==> src/rtl/dac_pkg.sv <==
// Definitions shared by the 1-bit DAC modulator and its bitstream decoder.
package dac_pkg;

    localparam int RES_DEFAULT = 7;

    typedef enum logic {
        EMPTY = 1'b0,
        FULL  = 1'b1
    } out_state_e;

    function automatic int win_len(input int res);
        return 2 ** (res + 1);
    endfunction

    localparam int WIN_LEN = win_len(RES_DEFAULT);

endpackage

==> src/rtl/bit_sync.sv <==
// Two-flop synchroniser bringing the asynchronous bitstream into the clk domain.
module bit_sync (
    input  logic clk,
    input  logic rst,
    input  logic d,
    output logic q
);

    logic sync_p0;
    logic sync_p1;

    always_ff @(posedge clk or posedge rst) begin
        if (rst) begin
            sync_p0 <= 1'b0;
            sync_p1 <= 1'b0;
        end else begin
            sync_p0 <= d;
            sync_p1 <= sync_p0;
        end
    end

    assign q = sync_p1;

endmodule

==> src/rtl/sd_bitstream_decoder.sv <==
// Recovers an (RES+1)-bit sample from a 1-bit density stream by counting ones
// over a fixed window, and presents it on a valid/ready port with overrun flag.
module sd_bitstream_decoder
    import dac_pkg::*;
#(
    parameter int RES = RES_DEFAULT
) (
    input  logic         clk,
    input  logic         rst,
    input  logic         bit_in,
    input  logic         en,
    output logic [RES:0] dout,
    output logic         dout_valid,
    input  logic         dout_ready,
    input  logic         overrun_clr,
    output logic         overrun
);

    localparam logic [RES:0] WIN_LAST = (RES + 1)'(win_len(RES) - 1);

    logic           bit_s;
    logic [RES:0]   win_cnt;
    logic [RES+1:0] acc;
    logic [RES+1:0] total;
    logic           terminal;
    out_state_e     state;
    out_state_e     state_next;
    logic           overrun_set;

    // A full window of ones counts to 2^(RES+1), one past the sample range.
    function automatic logic [RES:0] saturate(input logic [RES+1:0] value);
        return value[RES+1] ? '1 : value[RES:0];
    endfunction

    bit_sync u_bit_sync (
        .clk (clk),
        .rst (rst),
        .d   (bit_in),
        .q   (bit_s)
    );

    assign total    = acc + (RES + 2)'(bit_s);
    assign terminal = en && (win_cnt == WIN_LAST);

    always_ff @(posedge clk or posedge rst) begin
        if (rst) begin
            win_cnt <= '0;
            acc     <= '0;
            dout    <= '0;
            state   <= EMPTY;
            overrun <= 1'b0;
        end else begin
            state   <= state_next;
            overrun <= overrun_set | (overrun & ~overrun_clr);
            if (en) begin
                win_cnt <= win_cnt + (RES + 1)'(1);
                if (terminal) begin
                    acc  <= '0;
                    dout <= saturate(total);
                end else begin
                    acc  <= total;
                end
            end
        end
    end

    always_comb begin
        state_next  = state;
        overrun_set = 1'b0;
        case (state)
            EMPTY: begin
                if (terminal) state_next = FULL;
            end
            FULL: begin
                // A terminal edge keeps FULL; without an accept it overwrites.
                if (terminal) begin
                    state_next  = FULL;
                    overrun_set = ~dout_ready;
                end else if (dout_ready) begin
                    state_next = EMPTY;
                end
            end
            default: state_next = EMPTY;
        endcase
    end

    assign dout_valid = (state == FULL);

endmodule

==> config.mk <==
export PLATFORM = ihp-sg13g2
export DESIGN_NAME = sd_bitstream_decoder
export DESIGN_NICKNAME = d
export VERILOG_FILES = /design/src/rtl/dac_pkg.sv /design/src/rtl/bit_sync.sv /design/src/rtl/sd_bitstream_decoder.sv
export SDC_FILE = /design/constraint.sdc
export NUM_CORES = 1
export LEC_CHECK = 0
export BUFFER_PORTS_ARGS = -buffer_cell sg13g2_buf_4
export CAP_MARGIN = 20
export CORE_MARGIN = 20
export CORE_UTILIZATION = 55
export DETAILED_ROUTE_END_ITERATION = 16
export HOLD_SLACK_MARGIN = 0.15
export MAX_ROUTING_LAYER = Metal4
export PLACE_DENSITY = 0.78
export SYNTH_ARGS = -nofsm -noshare
export SYNTH_HDL_FRONTEND = slang
export SYNTH_SLANG_ARGS = --single-unit
==> constraint.sdc <==
create_clock -name clk -period 1.6 [get_ports clk]
set_input_delay 0.48 -clock clk [delete_from_list [all_inputs] [get_ports clk]]
set_output_delay 0.48 -clock clk [all_outputs]
set_load 0.05 [all_outputs]
==> metrics.md, run 1 <==
| Metric | Value |
|---|---|
| Final ANT Viol Nets | 0 |
| Synth warnings | 1 |
| Die area | around 12,000 µm² |
| Slew Limit Fails | 0 |
| Crit Path Max Fanout | 8 |
| Max Clock Skew | 0.01098 ns |
| Synth area leaders | dfrbpq_1 (56%), o21ai_1 (4.7%), xnor2_1 (4.0%) |
| Pin count of the biggest net entering global routing | 9 |
| Mapped Area | 2535 µm² |
| Critical setup path kind | reg -> reg |
| Slew margin rel. | 87.17% |
| I/O pin count | 16 |
| Cell Pwr Density | approximately 620 nW/µm² |
| Most frequent cell after synthesis | dfrbpq_1 |
| Reg2reg end | dout[4] |
| Synth cell types | 23 |
| Crit path DAT | 1.39 ns |
| TritonRoute pass-1 iters | 4 |
| Endpoints failing hold | 0 |
| Vias per cell | 6.220 |
| Peak VDD IR | 7.769 mV |
| Worst r2r path cells | 4 |
| Synth top cells by count | dfrbpq_1 (29), inv_1 (15), nand2_1 (13), o21ai_1 (13), a21oi_1 (9) |
| Clk Latency, worst-skew pair | 0.23 ns |
| Syn_area_per_cell | about 18 µm² |
| Area leader, netlist | dfrbpq_1 |
| Layout area overhead | 13.96% |
| Flop2flop setup slack | 0.30 ns |
| Cts hold-fix bufs | 0 |
| Final worst path period need | 1.302 ns |
| Worst Setup Start Kind | flip-flop |
| Post-CTS Setup Inserts | 0 |
| Dominant synthesized flop cell | dfrbpq_1 |
| CTS max path bufs | 2 |
| Htree depth | 3 |
| Final Wtd Congestion | 0.5750 |
| # Taps | 0 |
| Worst stage delay on the critical path | 0.32 ns |
| Max-fanout violation count | 0 |
| Data required, critical path | 1.69 ns |
| Maxcap violations | 0 |
| Initial Utilization | 58.28% |
| Synth Instances | 144 |
| #FFs+latches synth | 29 |
| Sequential share of the synthesized area | 56.05% |
| Post-synth top area share | between 50% and 60% |
| Final setup violating endpoints | 0 |
| WL final | a little under 4 mm |
| Net count after synthesis | 150 |
| CP endpoint | dout[4] |
| Share of cells above drive strength 1 | between 10% and 20% |
| PortBufs | 15 |
| GRT Util Overall | 7.359% |
| Cell chosen for the clock root | buf_2 |
| Via count | ~1,100 |
| Iteration-0 DRC Markers | 55 |
| Setup crit start | acc[2] |
| Gr ovfl total | 0 |
| Reg2reg start | acc[2] |
| Cell Chain, Critical Path | nand4_1 > nor4_2 > xnor2_1 > a22oi_1 |
| Critical Path Slowest Stage Cell | nand4_1 |
| Pleak | roughly 110 nW |
| Routed len/inst | 21.90 µm |
| Worst-margin pin slew | 0.3216 ns |
| Die X | 107.9 µm |
| Core area | 4349 µm² |
| Setup ws final | between 0.2 and 0.3 ns |
| Diode count | 0 |
| Clock-pin slew on the worst setup and hold paths | 0.05 ns |
| CTS Sinks | 29 |
| Drc violations | 0 |
| Final Cycle Share | 81.40% |
| TritonCTS buffer count | 9 |
| Post-place instance area | approximately 2800 µm² |
| PostCTS Resize Cnt | 0 |
| Final nets | 182 |
| CP Capture Type | flip-flop |
| DP Worst Slack | 0.1791 ns |
| Setup TNS | 0 ns |
| Status | completed |
| Final Cell Area | 2889 µm² |
| CTS tree | built |
| Fmax achieved | 767.9 MHz |
| Die Y | roughly 110 µm |
| Vias in the first global route | roughly 1,100 |
| DP HPWL | a little under 3 mm |
| First-pass GRT wire length | 6.436 mm |
| RSZ-0062 raised after global routing | no |
| FP Rows | 17 |
| Hold Crit Class | reg -> reg |
| Initial antenna violation count | 0 |
==> layout by cell type, fill, tap and decap left out, drive strengths merged <==
cell    count
and4        6
nand3       7
dfrbpq     29
nand2      13
xor2        3
buf        37
nor4        1
nand2b      3
a21oi       9
o21ai      13
xnor2       7
a21o        4
inv        18
a22oi       7
nor3        5
nor2        3
and3        3
or4         1
nand4       4
mux2        1
or2         1
and2        2
==> layer usage <==
layer,vias to the layer above,wire (µm),GRT usage (%)
Metal1,592,-,-
Metal2,495,2160,14.21
Metal3,14,1660,7.740
Metal4,0,55,0
Metal5,-,0,-
==> power by group <==
part	internal [mW]	switching [mW]	total, mW
sequential	1.16	0.0873	1.25
combinational	0.117	0.135	0.252
clock	0.116	0.168	0.284
==> logic make-up (layout without fill, tap and decap cells) <==
logic type                Yosys count  in the layout  share of synthesized area [%]
AOI/OAI and AO/OA                  33             33                          12.88
muxes                               1              1                         0.7159
xor gates and xnor gates           10             10                          5.727
buffers and inverters              22             55                          5.441
DFF                                29             29                          56.05
and+or+nand+nor                    49             49                          19.19
==> worst max-delay path, delay by kind of cell (launching register included) <==
family           cells  cell delay [ns]
AND/OR/NAND/NOR      2             0.50
XOR/XNOR             1             0.31
AO/OA/AOI/OAI        1             0.11
flip-flops           1             0.24
==> layout make-up <==
type | instances | area, µm²
fillers | 207 | 1461
flip-flops and latches | 29 | 1421
multi-input cells | 93 | 976.1
repair buffers | 28 | 312.1
clock buffers | 9 | 81.65
inverters | 15 | 81.65
clock inverters | 3 | 16.33
==> registers in the layout (all words and copies together) (netlist names) <==
signal              cells
dout_valid              1
acc                     9
win_cnt                 8
u_bit_sync.sync_p0      1
dout                    8
overrun                 1
u_bit_sync.q            1
==> stage by stage <==
stage	hold WS, ns	instances	utilization, %	power, mW
3_3_place_gp	0.1861	165	64.16	1.494
4_1_cts	0.1996	177	66.42	1.792
2_1_floorplan	0.1836	144	-	1.438
6_report	0.1983	177	66.42	1.783
3_5_place_dp	0.1860	165	64.16	1.512
5_1_grt	0.2062	177	66.42	1.864
==> how the worst min path moves through the flow <==
| stage | from | end | slack, ns | cells past startpoint |
|---|---|---|---|---|
| after global routing | u_bit_sync.sync_p0 | u_bit_sync.q | 0.21 | 0 |
| final | u_bit_sync.sync_p0 | u_bit_sync.q | 0.20 | 0 |
| after global placement | u_bit_sync.sync_p0 | u_bit_sync.q | 0.19 | 0 |
| after detailed placement | u_bit_sync.sync_p0 | u_bit_sync.q | 0.19 | 0 |
| after floorplan | u_bit_sync.sync_p0 | u_bit_sync.q | 0.18 | 0 |
| after CTS | u_bit_sync.sync_p0 | u_bit_sync.q | 0.20 | 0 |
Power figures use the tool's default switching activity.
==> run 2, diff against run 1 <==
- ABC_AREA: unset -> 1
- PLACE_DENSITY: 0.78 -> 0.79
- clock period: 1.6 -> 1.2 ns (I/O delays scaled with it)
==> metrics.md, run 2 <==
| Metric | Value |
|---|---|
| Setup ws final | -0.02508 ns (-0.3228 ns) |
| Syn_area_per_cell | 17.01 µm² (-3.3%) |
| Synth top cells by count | dfrbpq_1 (29), nor2_1 (23), nand2_1 (18) |
| RSZ-0062 raised after global routing | yes |
| Die X | 105.3 µm (-2.4%) |
| Switching part of the total | 20.42% (-1.5 points) |
| Sequential share of the synthesized area | 60.51% (+4.5 points) |
| Pin count of the biggest net entering global routing | 9 (unchanged) |
| Hold WS | 0.1972 ns (-0.001184 ns) |
| FF/Latch Area | 1426 µm² (+0.38%) |
| Data required, critical path | 1.32 ns (-0.37 ns) |
| Final Cycle Share | 102.1% (+21 points) |
| Final Cell Area | 2901 µm² (+0.44%) |
| Initial Utilization | 59.91% (+1.6 points) |
| Cell chosen for the clock root | buf_2 |
| Final ANT Viol Nets | 0 (unchanged) |
| Max-fanout violation count | 0 (unchanged) |
| Slew margin rel. | 91.37% (+4.2 points) |
| WP buf/inv | 2 (+2) |
| Critical Path Slowest Stage Cell | dfrbpq_2 |
| Most frequent cell after synthesis | dfrbpq_1 |
| Diode count | 0 (unchanged) |
| Top Registers | acc (9), dout (8), win_cnt (8) |
| Routed len/inst | 19.96 µm (-8.9%) |
| Peak VDD IR | 12.50 mV (+61%) |
| Final worst path period need | 1.225 ns (-0.07724 ns) |
| Critical setup path kind | reg -> reg |
| Mapped Area | 2348 µm² (-7.4%) |
| #FFs+latches synth | 29 (unchanged) |
| Synth cell types | 19 (-17%) |
| Cell Pwr Density | 829.6 nW/µm² (+34%) |
| Initial antenna violation count | 0 (unchanged) |
| Final Wtd Congestion | 0.6012 (+4.6%) |
| Max FFs per register | 9 (unchanged) |
| Multi-input gate area | 889.1 µm² (-8.9%) |
| Comb power frac | 14.0% (-0.2 points) |
| Power share of the clock group | 15.4% (-0.5 points) |
| I/O pin count | 16 (unchanged) |
| Iteration-0 DRC Markers | 50 (-9.1%) |
| PortBufs | 15 (unchanged) |
| Post-place instance area | 2673 µm² (-4.2%) |
| Die Y | 105.3 µm (-2.4%) |
| GRT Util Overall | 6.979% (-0.38 points) |
| Via count | 1,058 (-3.9%) |
| CTS Sinks | 29 (unchanged) |
| Final nets | 193 (+6.0%) |
| Dominant synthesized flop cell | dfrbpq_1 |
| CP Capture Type | flip-flop |
| First-pass GRT wire length | 5.918 mm (-8.0%) |
| Max Clock Skew | 0.009147 ns (-0.001831 ns) |
| Placed cells | 166 (+0.61%) |
| Post-layout util | 74.03% (+7.6 points) |
| Worst stage delay on the critical path | 0.19 ns (-0.13 ns) |
| Fmax achieved | 816.3 MHz (+6.3%) |
| Hold Crit Class | reg -> reg |
| Synth Instances | 138 (-4.2%) |
| Pleak | 79.62 nW (-26%) |
| Delay-heaviest family, CP | simple AND/OR/NAND/NOR gates |
| Vias per cell | 5.628 (-9.5%) |
| Worst-margin pin slew | 0.2163 ns (-0.1053 ns) |
| Synth area leaders | dfrbpq_1 (61%), nor2_1 (7.1%), nand2_1 (5.6%) |
| Failing checks | negative setup slack |
| Clk Latency, worst-skew pair | 0.23 ns (about the same) |
| CTS tree | built |
| WL final | 3.752 mm (-3.2%) |
| Area leader, netlist | dfrbpq_1 |
| Endpoints failing hold | 0 (unchanged) |
| Die area | 11,100 µm² (-4.7%) |
| CTS max path bufs | 2 (unchanged) |
| Final setup violating endpoints | 3 (+3) |
| Fillers | 186 (-10%) |
| Vias in the first global route | 1,012 (-6.5%) |
| Core area | 3919 µm² (-9.9%) |
| Gr ovfl total | 0 (unchanged) |
| Status | finished, violations left |
| Final std cells w/o fill | 188 (+6.2%) |
| Commonest non-fill, non-tap cell in the layout | dfrbpq_1 |
| Synth warnings | 1 (unchanged) |
| Crit Path Max Fanout | 3 (-5) |
| TritonRoute pass-1 iters | 4 (unchanged) |
| TritonCTS buffer count | 9 (unchanged) |
| Switch Pwr | 491.5 µW (+26%) |
| P_int | 1.915 mW (+38%) |
| Post-synth top area share | 60.51% (+4.5 points) |
| Share of cells above drive strength 1 | 25.53% (+11 points) |
| Htree depth | 3 (unchanged) |
| Worst Setup Start Kind | flip-flop |
| Net count after synthesis | 144 (-4.0%) |
| Reg power frac | 70.6% (+0.7 points) |
| Clock-pin slew on the worst setup and hold paths | 0.05 ns (about the same) |
| Drc violations | 0 (unchanged) |
| Register bank with the most flops | acc |
| Slew Limit Fails | 0 (unchanged) |
| Leading cell types in the layout, fill and taps excluded | dfrbpq_1 (26), nor2_1 (23), buf_1 (20) |
| FP Rows | 16 (-1) |
| DP HPWL | 2.621 mm (-11%) |
| Cell Chain, Critical Path | nand2_2 > nor3_2 > nand3_1 > nor2_2 > nand3_1 > buf_1 > buf_1 > nand2_1 > nand2_1 > nor2_1 > nor2b_1 |
| Crit path DAT | 1.34 ns (-0.05 ns) |
| # Taps | 0 (unchanged) |
| Layout area overhead | 23.57% |
| Maxcap violations | 0 (unchanged) |
-- run 2: timing repair --
item / CTS / global route
hold endpoints to repair: 0 / 0
setup buffers: 0 / 10
hold buffers: 0 / 0
setup endpoints to repair: 0 / 13
gates resized for setup: 0 / 15
-- run 2: area by class of cell --
class / count / share of cell area, %
clock buffer: 9 / 2.814
clock inverter: 3 / 0.5629
timing repair buffer: 40 / 14.26
inverter: 13 / 2.564
sequential: 29 / 49.16
multi-input combinational: 94 / 30.64
-- run 2: path summary, 6_finish.rpt --
kind | startpoint | endpoint | slack, ns | depth (start not counted)
worst max-delay path | u_bit_sync.q | dout[7] | -0.03 | 11
worst min-delay path | u_bit_sync.sync_p0 | u_bit_sync.q | 0.20 | 0
worst max register to register | u_bit_sync.q | dout[7] | -0.03 | 11
worst min register to register | u_bit_sync.sync_p0 | u_bit_sync.q | 0.20 | 0
max in group asynchronous | rst | dout[3] | 0.54 | 3
min in group asynchronous | rst | win_cnt[1] | 0.45 | 2
-- run 2: cell families (layout without fill, tap and decap cells) --
family,Yosys count,count (layout),synth area share (%)
flops,29,29,60.51
compound gates,20,20,7.728
xor+xnor,8,8,4.946
simple gates,66,66,23.11
buf+inv,15,65,3.709
-- run 2: power by group through the flow --
stage               Sequential [mW]  Clock, mW  Combinational [mW]
floorplan                      1.70          0               0.232
global placement               1.70          0               0.301
detailed placement             1.71          0               0.316
CTS                            1.69      0.388               0.318
global route                   1.71      0.426               0.378
finish                         1.70      0.372               0.336
-- run 2: through the flow --
stage | TNS [ns] | power (mW) | setup WS [ns]
6_report | -0.03172 | 2.407 | -0.02508
5_1_grt | -1.146 | 2.516 | -0.1478
4_1_cts | 0 | 2.397 | 0.007816
3_5_place_dp | 0 | 2.025 | 0.005481
3_3_place_gp | 0 | 2.001 | 0.02326
2_1_floorplan | 0 | 1.931 | 0.07143
-- run 2: worst register-to-register path, stage delays in order (launching register included) --
cell	delay (ns)
dfrbpq_2	0.19
nand2_2	0.06
nor3_2	0.11
nand3_1	0.15
nor2_2	0.11
nand3_1	0.14
buf_1	0.11
buf_1	0.07
nand2_1	0.04
nand2_1	0.05
nor2_1	0.06
nor2b_1	0.03
-- run 2: per-layer routing --
metal / wire [µm] / GRT usage [%] / up-vias
Metal5: 0 / - / -
Metal4: 101 / 0 / 0
Metal3: 1588 / 7.703 / 25
Metal2: 2062 / 12.98 / 468
Metal1: - / - / 565
==> run 3, diff against run 2 <==
- clock period: 1.2 -> 1.45 ns (I/O delays scaled with it)
==> metrics.md, run 3 (synthesis results as in run 2) <==
| Metric | Value |
|---|---|
| Critical Path Slowest Stage Cell | nor3_1 |
| Max Clock Skew | 0.005951 ns (-0.003196 ns) |
| Post-CTS Setup Inserts | 0 (unchanged) |
| Comb power frac | 13.4% (-0.6 points) |
| Setup crit start | acc[0] |
| Register bank with the most flops | acc |
| TritonCTS buffer count | 9 (unchanged) |
| Status | completed |
| Pin count of the biggest net entering global routing | 9 (unchanged) |
| # Taps | 0 (unchanged) |
| Die Y | 105.3 µm (unchanged) |
| PortBufs | 15 (unchanged) |
| I/O pin count | 16 (unchanged) |
| Core area | 3919 µm² (unchanged) |
| WL final | 3.551 mm (-5.4%) |
| Iteration-0 DRC Markers | 57 (+14%) |
| Final worst path period need | 1.284 ns (+0.05900 ns) |
| GRT Util Overall | 7.286% (+0.31 points) |
| Data required, critical path | 1.56 ns (+0.24 ns) |
| Reg power frac | 71.1% (+0.5 points) |
| Cell Chain, Critical Path | nand2_2 > nor3_2 > nand3_1 > nor3_1 > nand3_1 > nand2_1 > nor2_1 > nor2b_1 |
| Crit Path Max Fanout | 4 (+1) |
| Flop2flop setup slack | 0.17 ns (+0.19 ns) |
| Most used cell, CP | nand3_1 |
| Peak VDD IR | 9.837 mV (-21%) |
| Final nets | 179 (-7.3%) |
| Worst hold start | u_bit_sync.sync_p0 |
| Worst Setup Start Kind | flip-flop |
| Diode count | 0 (unchanged) |
| P_int | 1.569 mW (-18%) |
| Htree depth | 3 (unchanged) |
| Cell chosen for the clock root | buf_2 |
| Switch Pwr | 404.8 µW (-18%) |
| CP Capture Type | flip-flop |
| Final ANT Viol Nets | 0 (unchanged) |
| Final Wtd Congestion | 0.5969 (-0.72%) |
| Max FFs per register | 9 (unchanged) |
| Worst-margin pin slew | 0.2244 ns (+0.008035 ns) |
| Die X | 105.3 µm (unchanged) |
| FP Rows | 16 (unchanged) |
| Worst r2r path cells | 8 (-3) |
| Vias per cell | 5.787 (+2.8%) |
| Endpoints failing hold | 0 (unchanged) |
| Total power draw | 1.974 mW (-18%) |
| Power share of the clock group | 15.5% (about the same) |
| Layout area overhead | 16.23% |
| Commonest non-fill, non-tap cell in the layout | dfrbpq_1 |
| Vias in the first global route | 1,057 (+4.4%) |
| CTS Sinks | 29 (unchanged) |
| End of the worst hold path | u_bit_sync.q |
| Gr ovfl total | 0 (unchanged) |
| Switching part of the total | 20.50% (+0.081 points) |
| Via count | 1,007 (-4.8%) |
| First-pass GRT wire length | 6.127 mm (+3.5%) |
| Slew Limit Fails | 0 (unchanged) |
| Hold path cells | 0 (unchanged) |
| Routed len/inst | 20.41 µm (+2.3%) |
| Final std cells w/o fill | 174 (-7.4%) |
| Max-fanout violation count | 0 (unchanged) |
| Setup TNS | 0 ns (+0.03172 ns) |
| Final Cycle Share | 88.56% (-14 points) |
| Hold Crit Class | reg -> reg |
| Top Registers | acc (9), dout (8), win_cnt (8) |
| TritonRoute pass-1 iters | 4 (unchanged) |
| Reg2reg start | acc[0] |
| Clock-pin slew on the worst setup and hold paths | 0.05 ns (about the same) |
| CTS tree | built |
| Critical setup path kind | reg -> reg |
| Fmax achieved | 778.8 MHz (-4.6%) |
| Slew margin rel. | 91.05% (-0.32 points) |
| PostCTS Resize Cnt | 0 (unchanged) |
| Placed cells | 161 (-3.0%) |
| Reg2reg end | dout[7] |
| Maxcap violations | 0 (unchanged) |
| Drc violations | 0 (unchanged) |
| Crit path DAT | 1.40 ns (+0.06 ns) |
| DP HPWL | 2.674 mm (+2.0%) |
| Share of cells above drive strength 1 | 16.67% (-8.9 points) |
| Cell Pwr Density | 723.4 nW/µm² (-13%) |
| Pleak | 90.23 nW (+13%) |
| Final setup violating endpoints | 0 (-3) |
| Worst stage delay on the critical path | 0.22 ns (+0.03 ns) |
| Initial antenna violation count | 0 (unchanged) |
| Cts hold-fix bufs | 0 (unchanged) |
| Die area | 11,100 µm² (unchanged) |
| CTS max path bufs | 2 (unchanged) |
| Clk Latency, worst-skew pair | 0.23 ns (about the same) |
| Leading cell types in the layout, fill and taps excluded | dfrbpq_1 (29), nor2_1 (23), nand2_1 (18) |
| Initial Utilization | 59.91% (unchanged) |
| Post-layout util | 69.63% (-4.4 points) |
run 3: changes by cell type in the layout (fill, tap and decap cells not counted), sizes merged:
cell | before | now
buf | 49 | 35
run 3: area by class of cell:
class / count / area (µm²)
Multi-Input combinational cell: 94 / 840.1
Sequential cell: 29 / 1421
Inverter: 13 / 70.76
Timing Repair Buffer: 26 / 299.4
Clock buffer: 9 / 81.65
Clock inverter: 3 / 16.33
Fill cell: 180 / 1190
run 3: critical path, delay by kind of cell, from the launching register on:
| family | cells | cell delay [ns] |
|---|---|---|
| flops | 1 | 0.21 |
| simple gates | 8 | 0.95 |
run 3: how the worst max path moves through the flow:
stage	end	slack (ns)	depth (start not counted)
after global routing	dout[7]	-0.002	8
after floorplan	dout[6]	0.25	7
final	dout[7]	0.17	8
after CTS	dout[5]	0.20	7
after detailed placement	dout[7]	0.09	8
after global placement	dout[7]	0.12	8
run 3: layer usage:
layer / GRT usage, % / wire length, µm / up-vias
Metal5: - / 0 / -
Metal2: 13.03 / 1855 / 455
Metal1: - / - / 533
Metal4: 0 / 84 / 0
Metal3: 8.433 / 1611 / 19
run 3: power by group through the flow:
| stage | clock (mW) | combinational (mW) | sequential [mW] |
|---|---|---|---|
| after floorplan | 0 | 0.192 | 1.41 |
| after global placement | 0 | 0.247 | 1.41 |
| after detailed placement | 0 | 0.262 | 1.42 |
| after global routing | 0.344 | 0.297 | 1.41 |
| after CTS | 0.313 | 0.265 | 1.40 |
| final | 0.306 | 0.265 | 1.40 |
run 3: metrics by stage:
stage / cell area [µm²] / setup WS [ns] / hold WS (ns)
6_report: 2729 / 0.1659 / 0.1997
5_1_grt: 2729 / -0.001800 / 0.2073
4_1_cts: 2722 / 0.1965 / 0.1997
3_5_place_dp: 2624 / 0.08932 / 0.1874
3_3_place_gp: 2624 / 0.1239 / 0.1862
2_1_floorplan: 2348 / 0.2475 / 0.1836
